**src/rtl/reg_bank_arbiter_if.sv**
```systemverilog
// Bus between the requesting pipeline stages and the shared register bank.
// Each requester raises req[i] with its address/data slice. The arbiter answers with
// a one-cycle gnt[i] on the edge that commits the write. Payload stays stable while
// req[i] is high, and the requester drops req[i] in the cycle it sees gnt[i].
interface reg_bank_arbiter_if #(
  parameter int NREQ   = 4,
  parameter int WIDTH  = 8,
  parameter int ADDR_W = 2
);
  logic [NREQ-1:0]        req;
  logic [NREQ*ADDR_W-1:0] wr_addr;
  logic [NREQ*WIDTH-1:0]  wr_data;
  logic                   set_all;
  logic                   clr_all;
  logic [ADDR_W-1:0]      rd_addr;
  logic [WIDTH-1:0]       rd_data;
  logic [NREQ-1:0]        gnt;
  logic                   busy;
  logic [15:0]            wr_count;

  modport master (
    output req, wr_addr, wr_data, set_all, clr_all, rd_addr,
    input  rd_data, gnt, busy, wr_count
  );

  modport slave (
    input  req, wr_addr, wr_data, set_all, clr_all, rd_addr,
    output rd_data, gnt, busy, wr_count
  );
endinterface

```
**src/rtl/reg_bank_arbiter.sv**
```systemverilog
// Round-robin write arbiter in front of a small register bank, with bank-wide
// set/clear, a combinational read port and a saturating commit counter.
module reg_bank_arbiter #(
  parameter int NREQ   = 4,
  parameter int WIDTH  = 8,
  parameter int ADDR_W = 2
) (
  input logic               clk,
  input logic               reset,
  reg_bank_arbiter_if.slave bus
);
  localparam int PW    = (NREQ > 1) ? $clog2(NREQ) : 1;
  localparam int DEPTH = 1 << ADDR_W;

  logic [WIDTH-1:0]  bank [DEPTH];
  logic [PW-1:0]     ptr;
  logic [NREQ-1:0]   gnt_q;
  logic              busy_q;
  logic [15:0]       count_q;

  logic [NREQ-1:0]   cand;
  logic              found;
  logic [PW-1:0]     win;
  logic [PW:0]       sum;
  logic [PW-1:0]     idx;
  logic [ADDR_W-1:0] addr_a [NREQ];
  logic [WIDTH-1:0]  data_a [NREQ];

  // A requester whose grant is showing this cycle is excluded so a held req
  // is never committed twice.
  assign cand = bus.req & ~gnt_q;

  always_comb begin
    for (int i = 0; i < NREQ; i++) begin
      addr_a[i] = bus.wr_addr[i*ADDR_W +: ADDR_W];
      data_a[i] = bus.wr_data[i*WIDTH +: WIDTH];
    end
  end

  // First candidate at or after ptr, wrapping from NREQ-1 back to 0.
  always_comb begin
    found = 1'b0;
    win   = '0;
    sum   = '0;
    idx   = '0;
    for (int k = 0; k < NREQ; k++) begin
      sum = {1'b0, ptr} + (PW+1)'(k);
      if (sum >= (PW+1)'(NREQ)) sum = sum - (PW+1)'(NREQ);
      idx = sum[PW-1:0];
      if (!found && cand[idx]) begin
        found = 1'b1;
        win   = idx;
      end
    end
  end

  always_ff @(posedge clk) begin
    if (reset) begin
      for (int a = 0; a < DEPTH; a++) bank[a] <= '0;
      gnt_q   <= '0;
      ptr     <= '0;
      busy_q  <= 1'b0;
      count_q <= '0;
    end else begin
      busy_q <= |cand;
      if (bus.clr_all) begin
        for (int a = 0; a < DEPTH; a++) bank[a] <= '0;
        gnt_q <= '0;
      end else if (bus.set_all) begin
        for (int a = 0; a < DEPTH; a++) bank[a] <= '1;
        gnt_q <= '0;
      end else if (found) begin
        gnt_q            <= NREQ'(1) << win;
        bank[addr_a[win]] <= data_a[win];
        ptr              <= (win == PW'(NREQ-1)) ? '0 : win + 1'b1;
        if (count_q != 16'hFFFF) count_q <= count_q + 16'd1;
      end else begin
        gnt_q <= '0;
      end
    end
  end

  assign bus.rd_data  = bank[bus.rd_addr];
  assign bus.gnt      = gnt_q;
  assign bus.busy     = busy_q;
  assign bus.wr_count = count_q;
endmodule
```
**src/flat_wrapper.sv**
```systemverilog
// flat-port wrapper written by rule: the top's interface ports become plain ports
module reg_bank_arbiter_flat 
#(
  parameter int NREQ   = 4,
  parameter int WIDTH  = 8,
  parameter int ADDR_W = 2
)
  (clk, reset, bus_req, bus_wr_addr, bus_wr_data, bus_set_all, bus_clr_all, bus_rd_addr, bus_rd_data, bus_gnt, bus_busy, bus_wr_count);
  reg_bank_arbiter_if #(.NREQ(NREQ), .WIDTH(WIDTH), .ADDR_W(ADDR_W)) bus_i ();
  input logic clk;
  input logic reset;
  input wire logic [$bits(bus_i.req)-1:0] bus_req;
  input wire logic [$bits(bus_i.wr_addr)-1:0] bus_wr_addr;
  input wire logic [$bits(bus_i.wr_data)-1:0] bus_wr_data;
  input wire logic [$bits(bus_i.set_all)-1:0] bus_set_all;
  input wire logic [$bits(bus_i.clr_all)-1:0] bus_clr_all;
  input wire logic [$bits(bus_i.rd_addr)-1:0] bus_rd_addr;
  output wire logic [$bits(bus_i.rd_data)-1:0] bus_rd_data;
  output wire logic [$bits(bus_i.gnt)-1:0] bus_gnt;
  output wire logic [$bits(bus_i.busy)-1:0] bus_busy;
  output wire logic [$bits(bus_i.wr_count)-1:0] bus_wr_count;
  assign bus_i.req = bus_req;
  assign bus_i.wr_addr = bus_wr_addr;
  assign bus_i.wr_data = bus_wr_data;
  assign bus_i.set_all = bus_set_all;
  assign bus_i.clr_all = bus_clr_all;
  assign bus_i.rd_addr = bus_rd_addr;
  assign bus_rd_data = bus_i.rd_data;
  assign bus_gnt = bus_i.gnt;
  assign bus_busy = bus_i.busy;
  assign bus_wr_count = bus_i.wr_count;
  reg_bank_arbiter #(.NREQ(NREQ), .WIDTH(WIDTH), .ADDR_W(ADDR_W)) u_core (.clk(clk), .reset(reset), .bus(bus_i));
endmodule
```
**config.mk**
```make
export PLATFORM = ihp-sg13g2
export DESIGN_NAME = reg_bank_arbiter_flat
export DESIGN_NICKNAME = d
export VERILOG_FILES = /design/src/rtl/reg_bank_arbiter_if.sv /design/src/rtl/reg_bank_arbiter.sv /design/src/flat_wrapper.sv
export SDC_FILE = /design/constraint.sdc
export NUM_CORES = 1
export LEC_CHECK = 0
export ABC_AREA = 1
export BUFFER_PORTS_ARGS = -buffer_cell sg13g2_buf_2
export CORE_MARGIN = 20
export CORE_UTILIZATION = 40
export CTS_CLUSTER_SIZE = 4
export DETAILED_ROUTE_END_ITERATION = 10
export PLACE_DENSITY = 0.76
export SYNTH_ARGS = -nofsm -noshare
export SYNTH_HDL_FRONTEND = slang
export SYNTH_SLANG_ARGS = --single-unit
```
**constraint.sdc**
```tcl
create_clock -name clk -period 1.6 [get_ports clk]
set_input_delay 0.32 -clock clk [delete_from_list [all_inputs] [get_ports clk]]
set_output_delay 0.32 -clock clk [all_outputs]
set_load 0.03 [all_outputs]
```
[Word level (Yosys, flattened, before mapping)]
Memory sizes are Yosys's and may differ from the RTL's.
Index checks and enable logic that the tools add are counted.
Storage, ports and cells
  register bits after elaboration: 23
  RAM bits: 32
  input bits: 50
  output and inout port bits: 29
  logic and storage cells: 103
  memories: 1
Operators by class
  add/subtract/negate cells: 9
  $lt $le $gt $ge: 9
  eq/ne operators: 2
  shifts and indexed selects: 1
  mux-type cells: 52
  bitwise gates (word level): 14
  reductions and logical operators: 11
Memories
  u_core.bank: depth 4, bits a word 8, read ports 1, clocked after memory_dff 0, wr ports 4, line reg_bank_arbiter.sv:15  | logic [WIDTH-1:0] bank [DEPTH];
Operator list (count)
  2-to-1 mux 8 bit: 11
  2-to-1 mux 2 bit: 12
  2-to-1 mux 1 bit: 23
  adder 16 x 1 -> 16 bit, second input constant: 1
  binary-select mux 8 bit (select 2 bit): 1
  inequality test 16 bit, second input constant: 1
  greater-or-equal comparator 3 bit, second input constant: 4
  < comparator 2 x 3 -> 1 bit, second input constant: 4
  binary-select mux 1 bit (select 2 bit): 4
  bitwise OR 1 bit: 8
  OR reduction 4 bit: 2
  OR reduction 8 bit: 1
  subtractor 2 x 1 -> 2 bit, second input constant: 4
  adder 2 x 2 -> 3 bit, second input constant: 2
  bitwise AND 4 bit: 1
  binary-select mux 2 bit (select 2 bit): 1
  NOT 4 bit: 1
  AND reduction 4 bit: 1
  << shifter 1 x 2 -> 4 bit, first input constant: 1
  adder 2 x 1 -> 3 bit, second input constant: 1
  greater-or-equal comparator 2 x 3 -> 1 bit, second input constant: 1
  logical AND 1 bit: 3
  zero test 1 bit: 3
  NOT 1 bit: 3
  other kinds (4): 4

[Longest topological paths before layout]
Gate-level depths: netlist of the first run.
  word-level depth: 21
  depth in mapped cells: 18

[Least setup slack after synthesis of the first run]
No wires, ideal clock.
  path kind: reg2reg
  start point: register u_core.count_q[1], in the netlist u_core.bus.wr_count[1]
  end point: register u_core.count_q[3], in the netlist u_core.bus.wr_count[3]
  arrival time: 1.591 ns
  setup slack: -0.118 ns
  cell stages (with the launch flop): 14
  path buffers: 1
  clock period less this slack: 1.718 ns
  path through: dfrbpq_1 > nand3_1 > nor2b_2 > nand3_1 > nand2b_1 > nor2b_2 > nand4_1 > nor2b_2 > nand4_1 > nand2_2 > buf_4 > nor2_1 > nor2_1 > nor3_1
Between the ends
  word-level cells in the longest chain between the ends: 2
  elaborated cells on any way between the ends: 3
RTL lines
  start: declaration: line reg_bank_arbiter.sv:19  | logic [15:0] count_q;
  start signal: assignment: line reg_bank_arbiter.sv:76  | if (count_q != 16'hFFFF) count_q <= count_q + 16'd1;
  branches (longest 2 deep; another with adder 16 x 1 -> 16 bit)
Parallel ways; which one is timed is not known.
A chain may end at the register's enable or synchronous reset.

==> metrics.md, run 1 <==
| Metric | Value |
|---|---|
| Status | `complete, but fails checks` |
| Violated checks | `negative setup slack` |
| Via Count | `3,854` |
| Worst Slack Setup Final | `-249 ps` |
| Peak supply drop | `just under 9000 uV` |
| Post-synth top flop | `dfrbpq_1` |
| Hold WC Path Type | `register to register` |
| CP startpoint kind | `register` |
| DR iter-0 viols | `between 200 and 250` |
| Largest net degree at the start of global routing | `9` |
| Slew HR | `89.9%` |
| LEAKAGE | `434 nW` |
| Fraction of layout cells with a size suffix above 1 | `30.0%` |
| TritonCTS Buffers | `9` |
| DR vias/cell | `5.35` |
| Seq/Total Area, Yosys | `43.7%` |
| Least-Margin Pin Slew | `253 ps` |
| Max Transition Viols Final | `0` |
| Vias in the first global route | `around 3,800` |
| Worst EP arrival | `1970 ps` |
| Boundary Pins | `79` |
| Total number of yosys warnings | `1` |
| Final HPWL DP | `12,000 um` |
| Max-fanout violation count | `0` |
| Pre-antenna DRT Iters | `4` |
| Worst-Skew Late Latency | `240 ps` |
| Clk sinks | `55` |
| Antenna-violating nets left | `0` |
| Core area | `0.0150 sq mm` |
| Starting density of the core | `41.1%` |
| Cell Pwr Density | `424 mW/mm^2` |
| Max Fclk | `0.541 GHz` |
| Fin nets | `766` |
| Wire per inst | `21.8 um` |
| Area growth syn-to-layout | `42.6%` |
| TritonCTS clock tree | `done` |
| Hold Buf Count CTS | `0` |
| Crit-path max FO | `7` |
| First-pass GRT wire length | `24,000 um` |
| Post-route DRC | `0` |
| Final hold viol count | `0` |
| Mapped Cells | `465` |
| RSZ-0062 raised after global routing | `true` |
| Final Cycle Share | `116%` |
| Min Tclk post-route | `1850 ps` |
| Worst EP required | `1720 ps` |
| Buffers on Ports | `approximately 80` |
| Power Total | `3.73 mW` |
| Avg Inst Size Synth | `roughly 13 sq um` |
| Ant. Diodes | `0` |
| Synth unique cells | `29` |
| Cell Area, Synth | `0.00616 sq mm` |
| Die height | `164 um` |
| H-tree Lvls | `3` |
| Critical path class | `register to register` |
| GR Util All Layers | `7.77%` |
| Post-detailed-routing wire length | `15,800 um` |
| Die Footprint | `0.0269 sq mm` |
| # rows | `32` |
| Gpl congestion | `between 0.5 and 0.6` |
| GRT overflow | `0` |
| Worst-case clock skew | `8.71 ps` |
| Max Cap Violations | `0` |
| Synth Register Bits | `55` |
| Crit. End Element | `register` |
| Setup violators final | `46` |
| CTS Buffer Depth | `2` |
| Initial antenna violation count | `0` |
| Final core occ | `58.6%` |
| CTS Root Cell | `buf_4` |
| N_taps | `0` |
| DIE WIDTH | `164 um` |
| Hold WS | `295 ps` |
| Clk slew on worst S/H paths | `60 ps` |
==> metal layers <==
metal / share of wire, % / GRT usage, % / vias to the layer above / routed length [um]
Metal5: 0.17 / 0 / - / 26
Metal4: 5.3 / 0.376 / 2 / 840
Metal3: 40 / 11.3 / 115 / 6290
Metal2: 55 / 20.6 / 1717 / 8600
Metal1: - / - / 2020 / -
==> cell usage after synthesis (9+ instances only) <==
library cell	count	share of area, %
nand2_2	9	1.6
inv_1	31	2.7
o21ai_1	12	1.8
dfrbpq_1	55	44
a21oi_1	49	7.2
nor2b_1	13	1.9
nand2_1	113	13
nand3_1	60	8.8
buf_1	9	1.1
nand2b_1	19	2.8
nor2_1	41	4.8
==> registers in the layout, indices dropped and copies added (netlist names) <==
name / cells
u_core.ptr: 2
u_core.bus.wr_count: 16
u_core.bus.gnt: 4
u_core.bank: 32
u_core.bus.busy: 1
==> final timing paths <==
check / start / to / slack, ps / cells past startpoint
hold reg to reg: u_core.bank[3][7] / u_core.bank[3][7] / 300 / 2
hold / removal: u_core.bank[3][7] / u_core.bank[3][7] / 300 / 2
setup reg to reg: u_core.ptr[0] / u_core.bank[2][7] / -250 / 17
setup / recovery: u_core.ptr[0] / u_core.bank[2][7] / -250 / 17
==> cells by family (layout without fill, tap and decap cells) <==
kind of cell / Yosys count / in the layout / share of synthesized area (%)
AOI/OAI and AO/OA: 70 / 70 / 10.6
buffers and inverters: 52 / 254 / 5.98
and+or+nand+nor: 284 / 284 / 38.8
DFF: 55 / 55 / 43.7
xor gates and xnor gates: 3 / 3 / 0.707
other: 1 / 55 / 0.118
==> metrics by stage <==
step	cell area [sq um]	setup TNS, ps	setup WS, ps	cells
floorplan	6650	-1310	-76.0	519
global placement	7890	-6560	-252	670
detailed placement	7890	-8380	-323	670
CTS	8360	-2700	-106	700
global route	8790	-13540	-363	721
finish	8790	-7530	-249	721
==> layout by cell type, fill, tap and decap left out, types with 5 or more instances in the layout <==
cell      synthesis  final
buf_4             3     12
nand2b_1         19     16
inv_1            31     30
buf_1             9     97
nor2b_1          13     11
nand2_2           9     28
a21oi_1          49     40
a21oi_2           0      9
nand3_1          60     60
nand2_1         113     94
nor3_2            5     11
tiehi             1     55
dfrbpq_1         55     51
nor2_2            8     28
nor2_1           41     21
buf_2             3     91
o21ai_1          12     12
buf_8             1     17
a22oi_1           8      8
nor2b_2           3      5
==> final cells by class <==
class | count | area [sq um]
repair buffers | 202 | 1930
flip-flops and latches | 55 | 2700
inverters | 36 | 227
fillers | 841 | 6190
clock buffers | 15 | 174
clock inverters | 1 | 5.44
tie cells | 55 | 399
multi-input cells | 357 | 3350
==> power by group <==
part           internal, mW  switching (mW)
registers              2.07          0.0649
logic                 0.464           0.565
clock network         0.252           0.309
==> worst max-delay path, cell delays in order (launching register included) <==
cell and delay (ps):
dfrbpq_2 250, nand3_1 170, nand2_2 90, nor2_2 60, inv_2 50, nand2_2 60
o21ai_1 170, buf_1 120, buf_1 70, buf_1 80, buf_1 90, nand3_1 100
nand2_1 90, a21oi_2 70, nand2b_2 70, nor2b_1 110, nor2_1 40, nand2_1 40
==> timing repair <==
action,4_1_cts,5_1_grt
setup buffers,14,21
endpoints found under the setup margin,42,49
gates resized for setup,29,54
pin swaps,16,37
endpoints found under the hold margin,0,0
No activity file was read; power rests on OpenSTA's default activity.
==> run 2: changes to the inputs <==
- HOLD_SLACK_MARGIN: unset -> 0.15
- PLACE_DENSITY: 0.76 -> 0.74
- clock period: 1.6 -> 2.1 ns (I/O delays scaled with it)
==> metrics.md, run 2 (same netlist as run 1, synthesis figures left out) <==
| Metric | Value |
|---|---|
| Status | `finished clean (was complete, but fails checks)` |
| Worst slack at placement | `25.5 ps (was -323 ps)` |
| Post-layout instance area | `0.00761 sq mm (was 0.00879 sq mm)` |
| Post-placement cell area | `0.00745 sq mm (was 0.00789 sq mm)` |
| Int Power | `1.97 mW (was 2.79 mW)` |
| GR Util All Layers | `7.11% (was 7.77%)` |
| Net switching share of the total power | `24.3% (was 25.2%)` |
| Setup violators final | `0 (was 46)` |
| Antenna-violating nets left | `0 (unchanged)` |
| Worst EP required | `2220 ps (was 1720 ps)` |
| Crit-path max FO | `8 (was 7)` |
| DR iter-0 viols | `226 (was 232)` |
| Clk slew on worst S/H paths | `50 ps (was 60 ps)` |
| GRT overflow | `0 (unchanged)` |
| Die height | `164 um (unchanged)` |
| Pre-antenna DRT Iters | `4 (unchanged)` |
| FF-to-FF Start | `u_core.ptr[0] (unchanged)` |
| Post-route DRC | `0 (unchanged)` |
| Crit path from | `u_core.ptr[0] (unchanged)` |
| CTS Root Cell | `buf_4 (unchanged)` |
| Gpl congestion | `0.599 (was 0.598)` |
| Filler cells | `931 (was 841)` |
| Worst Slack Setup Final | `194 ps (was -249 ps)` |
| Final Cycle Share | `90.8% (was 116%)` |
| Most frequent cells in the layout | `113 x nand2_1, 81 x buf_2, 60 x nand3_1 (was 97 x buf_1, 94 x nand2_1, 91 x buf_2)` |
| Total net switching power | `0.633 mW (was 0.939 mW)` |
| Hold WS | `296 ps (was 295 ps)` |
| Metal2 Wirelength | `6940 um (was 8600 um)` |
| # rows | `32 (unchanged)` |
| CP max-delay cell | `dfrbpq_2 (unchanged)` |
| CTS Buffer Depth | `2 (unchanged)` |
| Die Footprint | `0.0269 sq mm (unchanged)` |
| Worst EP arrival | `2020 ps (was 1970 ps)` |
| Post-detailed-routing wire length | `13,600 um (was 15,800 um)` |
| Crit. End Element | `register (unchanged)` |
| Commonest non-fill, non-tap cell in the layout | `nand2_1 (was buf_1)` |
| Top layer in use | `Metal4 (was Metal5)` |
| DIE WIDTH | `164 um (unchanged)` |
| Via Count | `3,454 (was 3,854)` |
| Min Tclk post-route | `1910 ps (was 1850 ps)` |
| DR vias/cell | `5.47 (was 5.35)` |
| Hold Buf Count CTS | `0 (unchanged)` |
| Starting density of the core | `41.1% (unchanged)` |
| Worst-Skew Late Latency | `230 ps (was 240 ps)` |
| Max-fanout violation count | `0 (unchanged)` |
| Slew HR | `89.2% (was 89.9%)` |
| Initial antenna violation count | `0 (unchanged)` |
| Final HPWL DP | `11,400 um (was 12,000 um)` |
| Largest net degree at the start of global routing | `9 (unchanged)` |
| Final setup TNS | `0 ps (was -7530 ps)` |
| Max Cap Violations | `0 (unchanged)` |
| Core area | `0.0150 sq mm (unchanged)` |
| TritonCTS Buffers | `9 (unchanged)` |
| Clock power share | `14.7% (was 15.1%)` |
| First-pass GRT wire length | `21,800 um (was 24,000 um)` |
| Peak supply drop | `4370 uV (was 8920 uV)` |
| Biggest register | `u_core.bank (unchanged)` |
| Clk sinks | `55 (unchanged)` |
| Buffers on Ports | `78 (unchanged)` |
| Cell Pwr Density | `343 mW/mm^2 (was 424 mW/mm^2)` |
| H-tree Lvls | `3 (unchanged)` |
| RSZ-0062 raised after global routing | `false (was true)` |
| Hold WC Path Type | `register to register (unchanged)` |
| Max Transition Viols Final | `0 (unchanged)` |
| Largest stage delay on the critical path | `240 ps (was 250 ps)` |
| Power Total | `2.61 mW (was 3.73 mW)` |
| Metal4 WL post-DR | `729 um (was 840 um)` |
| Fin nets | `682 (was 766)` |
| Fraction of layout cells with a size suffix above 1 | `20.1% (was 30.0%)` |
| Max Fclk | `0.525 GHz (was 0.541 GHz)` |
| Crit-path most repeated cell | `nand2_1 (was buf_1)` |
| TritonCTS clock tree | `done (unchanged)` |
| Combinational Power Share | `22.7% (was 27.6%)` |
| Least-Margin Pin Slew | `270 ps (was 253 ps)` |
| Final hold viol count | `0 (unchanged)` |
| Max reg flops | `32 (unchanged)` |
| Critical path class | `register to register (unchanged)` |
| Seq pwr share | `62.6% (was 57.3%)` |
| Area growth syn-to-layout | `23.5% (was 42.6%)` |
| Vias in the first global route | `3,559 (was 3,845)` |
| Hold path startpoint | `u_core.bank[0][6] (was u_core.bank[3][7])` |
| Ant. Diodes | `0 (unchanged)` |
| LEAKAGE | `485 nW (was 434 nW)` |
| Critical path, cell by cell | `inv_4 > nand3_1 > nand2_1 > nor2_2 > inv_2 > nand2_2 > o21ai_1 > nand2_2 > buf_4 > buf_8 > nand3_1 > nand2_1 > nor2_1 > nor2_2 > nor2_2 > nand2_1 > nand2_1 (was nand3_1 > nand2_2 > nor2_2 > inv_2 > nand2_2 > o21ai_1 > buf_1 > buf_1 > buf_1 > buf_1 > nand3_1 > nand2_1 > a21oi_2 > nand2b_2 > nor2b_1 > nor2_1 > nand2_1)` |
| Wire per inst | `21.6 um (was 21.8 um)` |
| Worst-case clock skew | `5.09 ps (was 8.71 ps)` |
| CP startpoint kind | `register (unchanged)` |
| N_taps | `0 (unchanged)` |
| Metal3 Routed Length | `5950 um (was 6290 um)` |
| Boundary Pins | `79 (unchanged)` |
run 2: cell count changes in the layout (fill, tap and decap cells not counted), sizes merged:
cell and delta:
buf -90
run 2: worst paths after layout:
check | slack, ps | endpoint | cells after the start
worst min register to register | 300 | u_core.bank[0][6] | 2
worst min-delay path | 300 | u_core.bank[0][6] | 2
worst max register to register | 190 | u_core.bank[0][3] | 17
worst max-delay path | 190 | u_core.bank[0][3] | 17
run 2: critical path, delay by kind of cell (launching register included):
family,cells,cell delay (ps)
flops,1,240
buf+inv,4,300
compound gates,1,180
simple gates,12,1060
run 2: final cells by class:
| type | count | area [sq um] | share of cell area (%) |
|---|---|---|---|
| clock buffer | 9 | 131 | 1.72 |
| sequential | 55 | 2700 | 35.4 |
| clock inverter | 1 | 5.44 | 0.0716 |
| timing repair buffer | 118 | 1080 | 14.1 |
| multi-input combinational | 357 | 3090 | 40.6 |
| tie | 55 | 399 | 5.25 |
| inverter | 36 | 209 | 2.74 |
run 2: per-stage QoR:
step                std cells  util [%]
finish                    631      50.8
global route              631      50.8
CTS                       629      50.7
detailed placement        619      49.7
global placement          619      49.7
floorplan                 519         -
run 2: power by group through the flow:
stage / combinational [mW] / clock [mW] / sequential, mW
final: 0.592 / 0.383 / 1.63
after CTS: 0.586 / 0.400 / 1.63
after detailed placement: 0.584 / 0 / 1.65
after global routing: 0.660 / 0.434 / 1.64
after global placement: 0.571 / 0 / 1.65
after floorplan: 0.376 / 0 / 1.64
run 2: timing repair:
action | CTS | global route
setup buffers | 0 | 2
endpoints found under the setup margin | 0 | 27
resized for setup | 0 | 1
run 2: layer usage:
layer | vias to the layer above | global-route usage [%]
Metal5 | - | 0
Metal3 | 104 | 11.2
Metal4 | 0 | 0.274
Metal2 | 1507 | 17.7
Metal1 | 1843 | -
==> run 3: changes to the inputs <==
- PLACE_DENSITY: 0.74 -> unset
- clock period: 2.1 -> 1.7 ns (I/O delays scaled with it)
==> metrics.md, run 3 (same netlist as run 1, synthesis figures left out) <==
| Metric | Value |
|---|---|
| GRT overflow | `0 (unchanged)` |
| TritonCTS clock tree | `done (unchanged)` |
| DR vias/cell | `5.16 (was 5.47)` |
| Antenna-violating nets left | `0 (unchanged)` |
| Worst-case clock skew | `7.35 ps (was 5.09 ps)` |
| Max Fclk | `0.575 GHz (was 0.525 GHz)` |
| Clk sinks | `55 (unchanged)` |
| Final HPWL DP | `11,300 um (was 11,400 um)` |
| Starting density of the core | `41.1% (unchanged)` |
| First-pass GRT wire length | `22,300 um (was 21,800 um)` |
| Hold WC Path Type | `register to register (unchanged)` |
| H-tree Lvls | `3 (unchanged)` |
| LEAKAGE | `429 nW (was 485 nW)` |
| Final Cycle Share | `102% (was 90.8%)` |
| Area growth syn-to-layout | `40.6% (was 23.5%)` |
| Metal4 usage | `0% (was 0.274%)` |
| Most frequent cells in the layout | `92 x buf_1, 92 x buf_2, 74 x nand2_1 (was 113 x nand2_1, 81 x buf_2, 60 x nand3_1)` |
| Die Footprint | `0.0269 sq mm (unchanged)` |
| Min Tclk post-route | `1740 ps (was 1910 ps)` |
| Final hold viol count | `0 (unchanged)` |
| Crit. End Element | `register (unchanged)` |
| Final setup TNS | `-581 ps (was 0 ps)` |
| CTS Root Cell | `buf_4 (unchanged)` |
| Max-fanout violation count | `0 (unchanged)` |
| N_taps | `0 (unchanged)` |
| Worst EP required | `1820 ps (was 2220 ps)` |
| Setup violators final | `29 (was 0)` |
| Via Count | `3,676 (was 3,454)` |
| Cell Pwr Density | `404 mW/mm^2 (was 343 mW/mm^2)` |
| FF-to-FF Start | `u_core.ptr[0] (unchanged)` |
| Worst-Skew Late Latency | `240 ps (was 230 ps)` |
| Metal3 usage | `12.2% (was 11.2%)` |
| Crit path from | `u_core.ptr[0] (unchanged)` |
| Vias in the first global route | `3,691 (was 3,559)` |
| Worst EP arrival | `1860 ps (was 2020 ps)` |
| Ant. Diodes | `0 (unchanged)` |
| TritonCTS Buffers | `9 (unchanged)` |
| Largest net degree at the start of global routing | `9 (unchanged)` |
| Slew HR | `91.7% (was 89.2%)` |
| Core area | `0.0150 sq mm (unchanged)` |
| Violated checks | `negative setup slack` |
| Crit-path max FO | `7 (was 8)` |
| # rows | `32 (unchanged)` |
| Post-placement cell area | `0.00775 sq mm (was 0.00745 sq mm)` |
| Post-layout instance area | `0.00866 sq mm (was 0.00761 sq mm)` |
| CTS Buffer Depth | `2 (unchanged)` |
| Die height | `164 um (unchanged)` |
| DR iter-0 viols | `184 (was 226)` |
| Status | `complete, but fails checks (was finished clean)` |
| Hold WS | `299 ps (was 296 ps)` |
| Initial antenna violation count | `0 (unchanged)` |
| Fraction of layout cells with a size suffix above 1 | `31.0% (was 20.1%)` |
| Gpl congestion | `0.594 (was 0.599)` |
| Critical path class | `register to register (unchanged)` |
| Pre-antenna DRT Iters | `4 (unchanged)` |
| Max Cap Violations | `0 (unchanged)` |
| GR Util All Layers | `7.30% (was 7.11%)` |
| Max reg flops | `32 (unchanged)` |
| Hold Buf Count CTS | `0 (unchanged)` |
| Peak supply drop | `8740 uV (was 4370 uV)` |
| GRT Metal2 Usage | `17.6% (was 17.7%)` |
| Boundary Pins | `79 (unchanged)` |
| Post-route DRC | `0 (unchanged)` |
| DIE WIDTH | `164 um (unchanged)` |
| Post-detailed-routing wire length | `14,700 um (was 13,600 um)` |
| Wire per inst | `20.7 um (was 21.6 um)` |
| CP startpoint kind | `register (unchanged)` |
| Buffers on Ports | `78 (unchanged)` |
| Worst Slack Setup Final | `-37.9 ps (was 194 ps)` |
| Grt peak-use layer | `Metal2 (unchanged)` |
| Biggest register | `u_core.bank (unchanged)` |
| RSZ-0062 raised after global routing | `true (was false)` |
| Hold path startpoint | `u_core.bank[3][7] (was u_core.bank[0][6])` |
| Fin nets | `757 (was 682)` |
| Power Total | `3.50 mW (was 2.61 mW)` |
| Max Transition Viols Final | `0 (unchanged)` |
| Least-Margin Pin Slew | `207 ps (was 270 ps)` |
| Clk slew on worst S/H paths | `50 ps (about the same)` |
run 3: cell type report:
type                    instances  area [sq um]
repair buffers                193          1790
tie cells                      55           399
clock buffers                  15           174
clock inverters                 1          5.44
multi-input cells             357          3360
inverters                      36           225
fillers                       907          6320
flip-flops and latches         55          2700
run 3: layer usage:
| layer | vias up | wire length, um |
|---|---|---|
| Metal2 | 1604 | 7830 |
| Metal5 | - | 0 |
| Metal1 | 2001 | - |
| Metal3 | 71 | 6490 |
| Metal4 | 0 | 390 |
run 3: critical path: stages (launching register included):
cell and delay, ps:
dfrbpq_2 250, xnor2_1 140, buf_2 110, nand2_2 40
nand2_2 90, o21ai_1 180, nand2_2 110, buf_8 110
buf_1 70, nand3_1 40, nand2_1 60, nor2_2 90
nor2_2 60, nor2_2 90, buf_2 110, nand2_2 40
nand2_1 30
run 3: power by group:
part	internal (mW)	switching [mW]	total, mW
logic	0.432	0.515	0.948
clock network	0.237	0.288	0.525
registers	1.95	0.0755	2.02
run 3: per-stage QoR:
stage               utilization [%]  instances  setup slack, ps
finish                         57.8        712            -37.9
global route                   57.8        712             -191
CTS                            54.7        692             2.46
detailed placement             51.7        653             -197
global placement               51.7        653             -161
floorplan                         -        519           0.0301
run 3: path summary, 6_finish.rpt:
check / depth (start not counted) / slack (ps) / endpoint
worst max-delay path: 16 / -40 / u_core.bank[0][0]
worst min-delay path: 2 / 300 / u_core.bank[3][7]
worst max register to register: 16 / -40 / u_core.bank[0][0]
worst min register to register: 2 / 300 / u_core.bank[3][7]
run 3: what timing repair did:
action | 4_1_cts | 5_1_grt
pin swaps | 16 | 38
endpoints found under the setup margin | 32 | 46
resized for setup | 14 | 77
setup buffers | 25 | 21
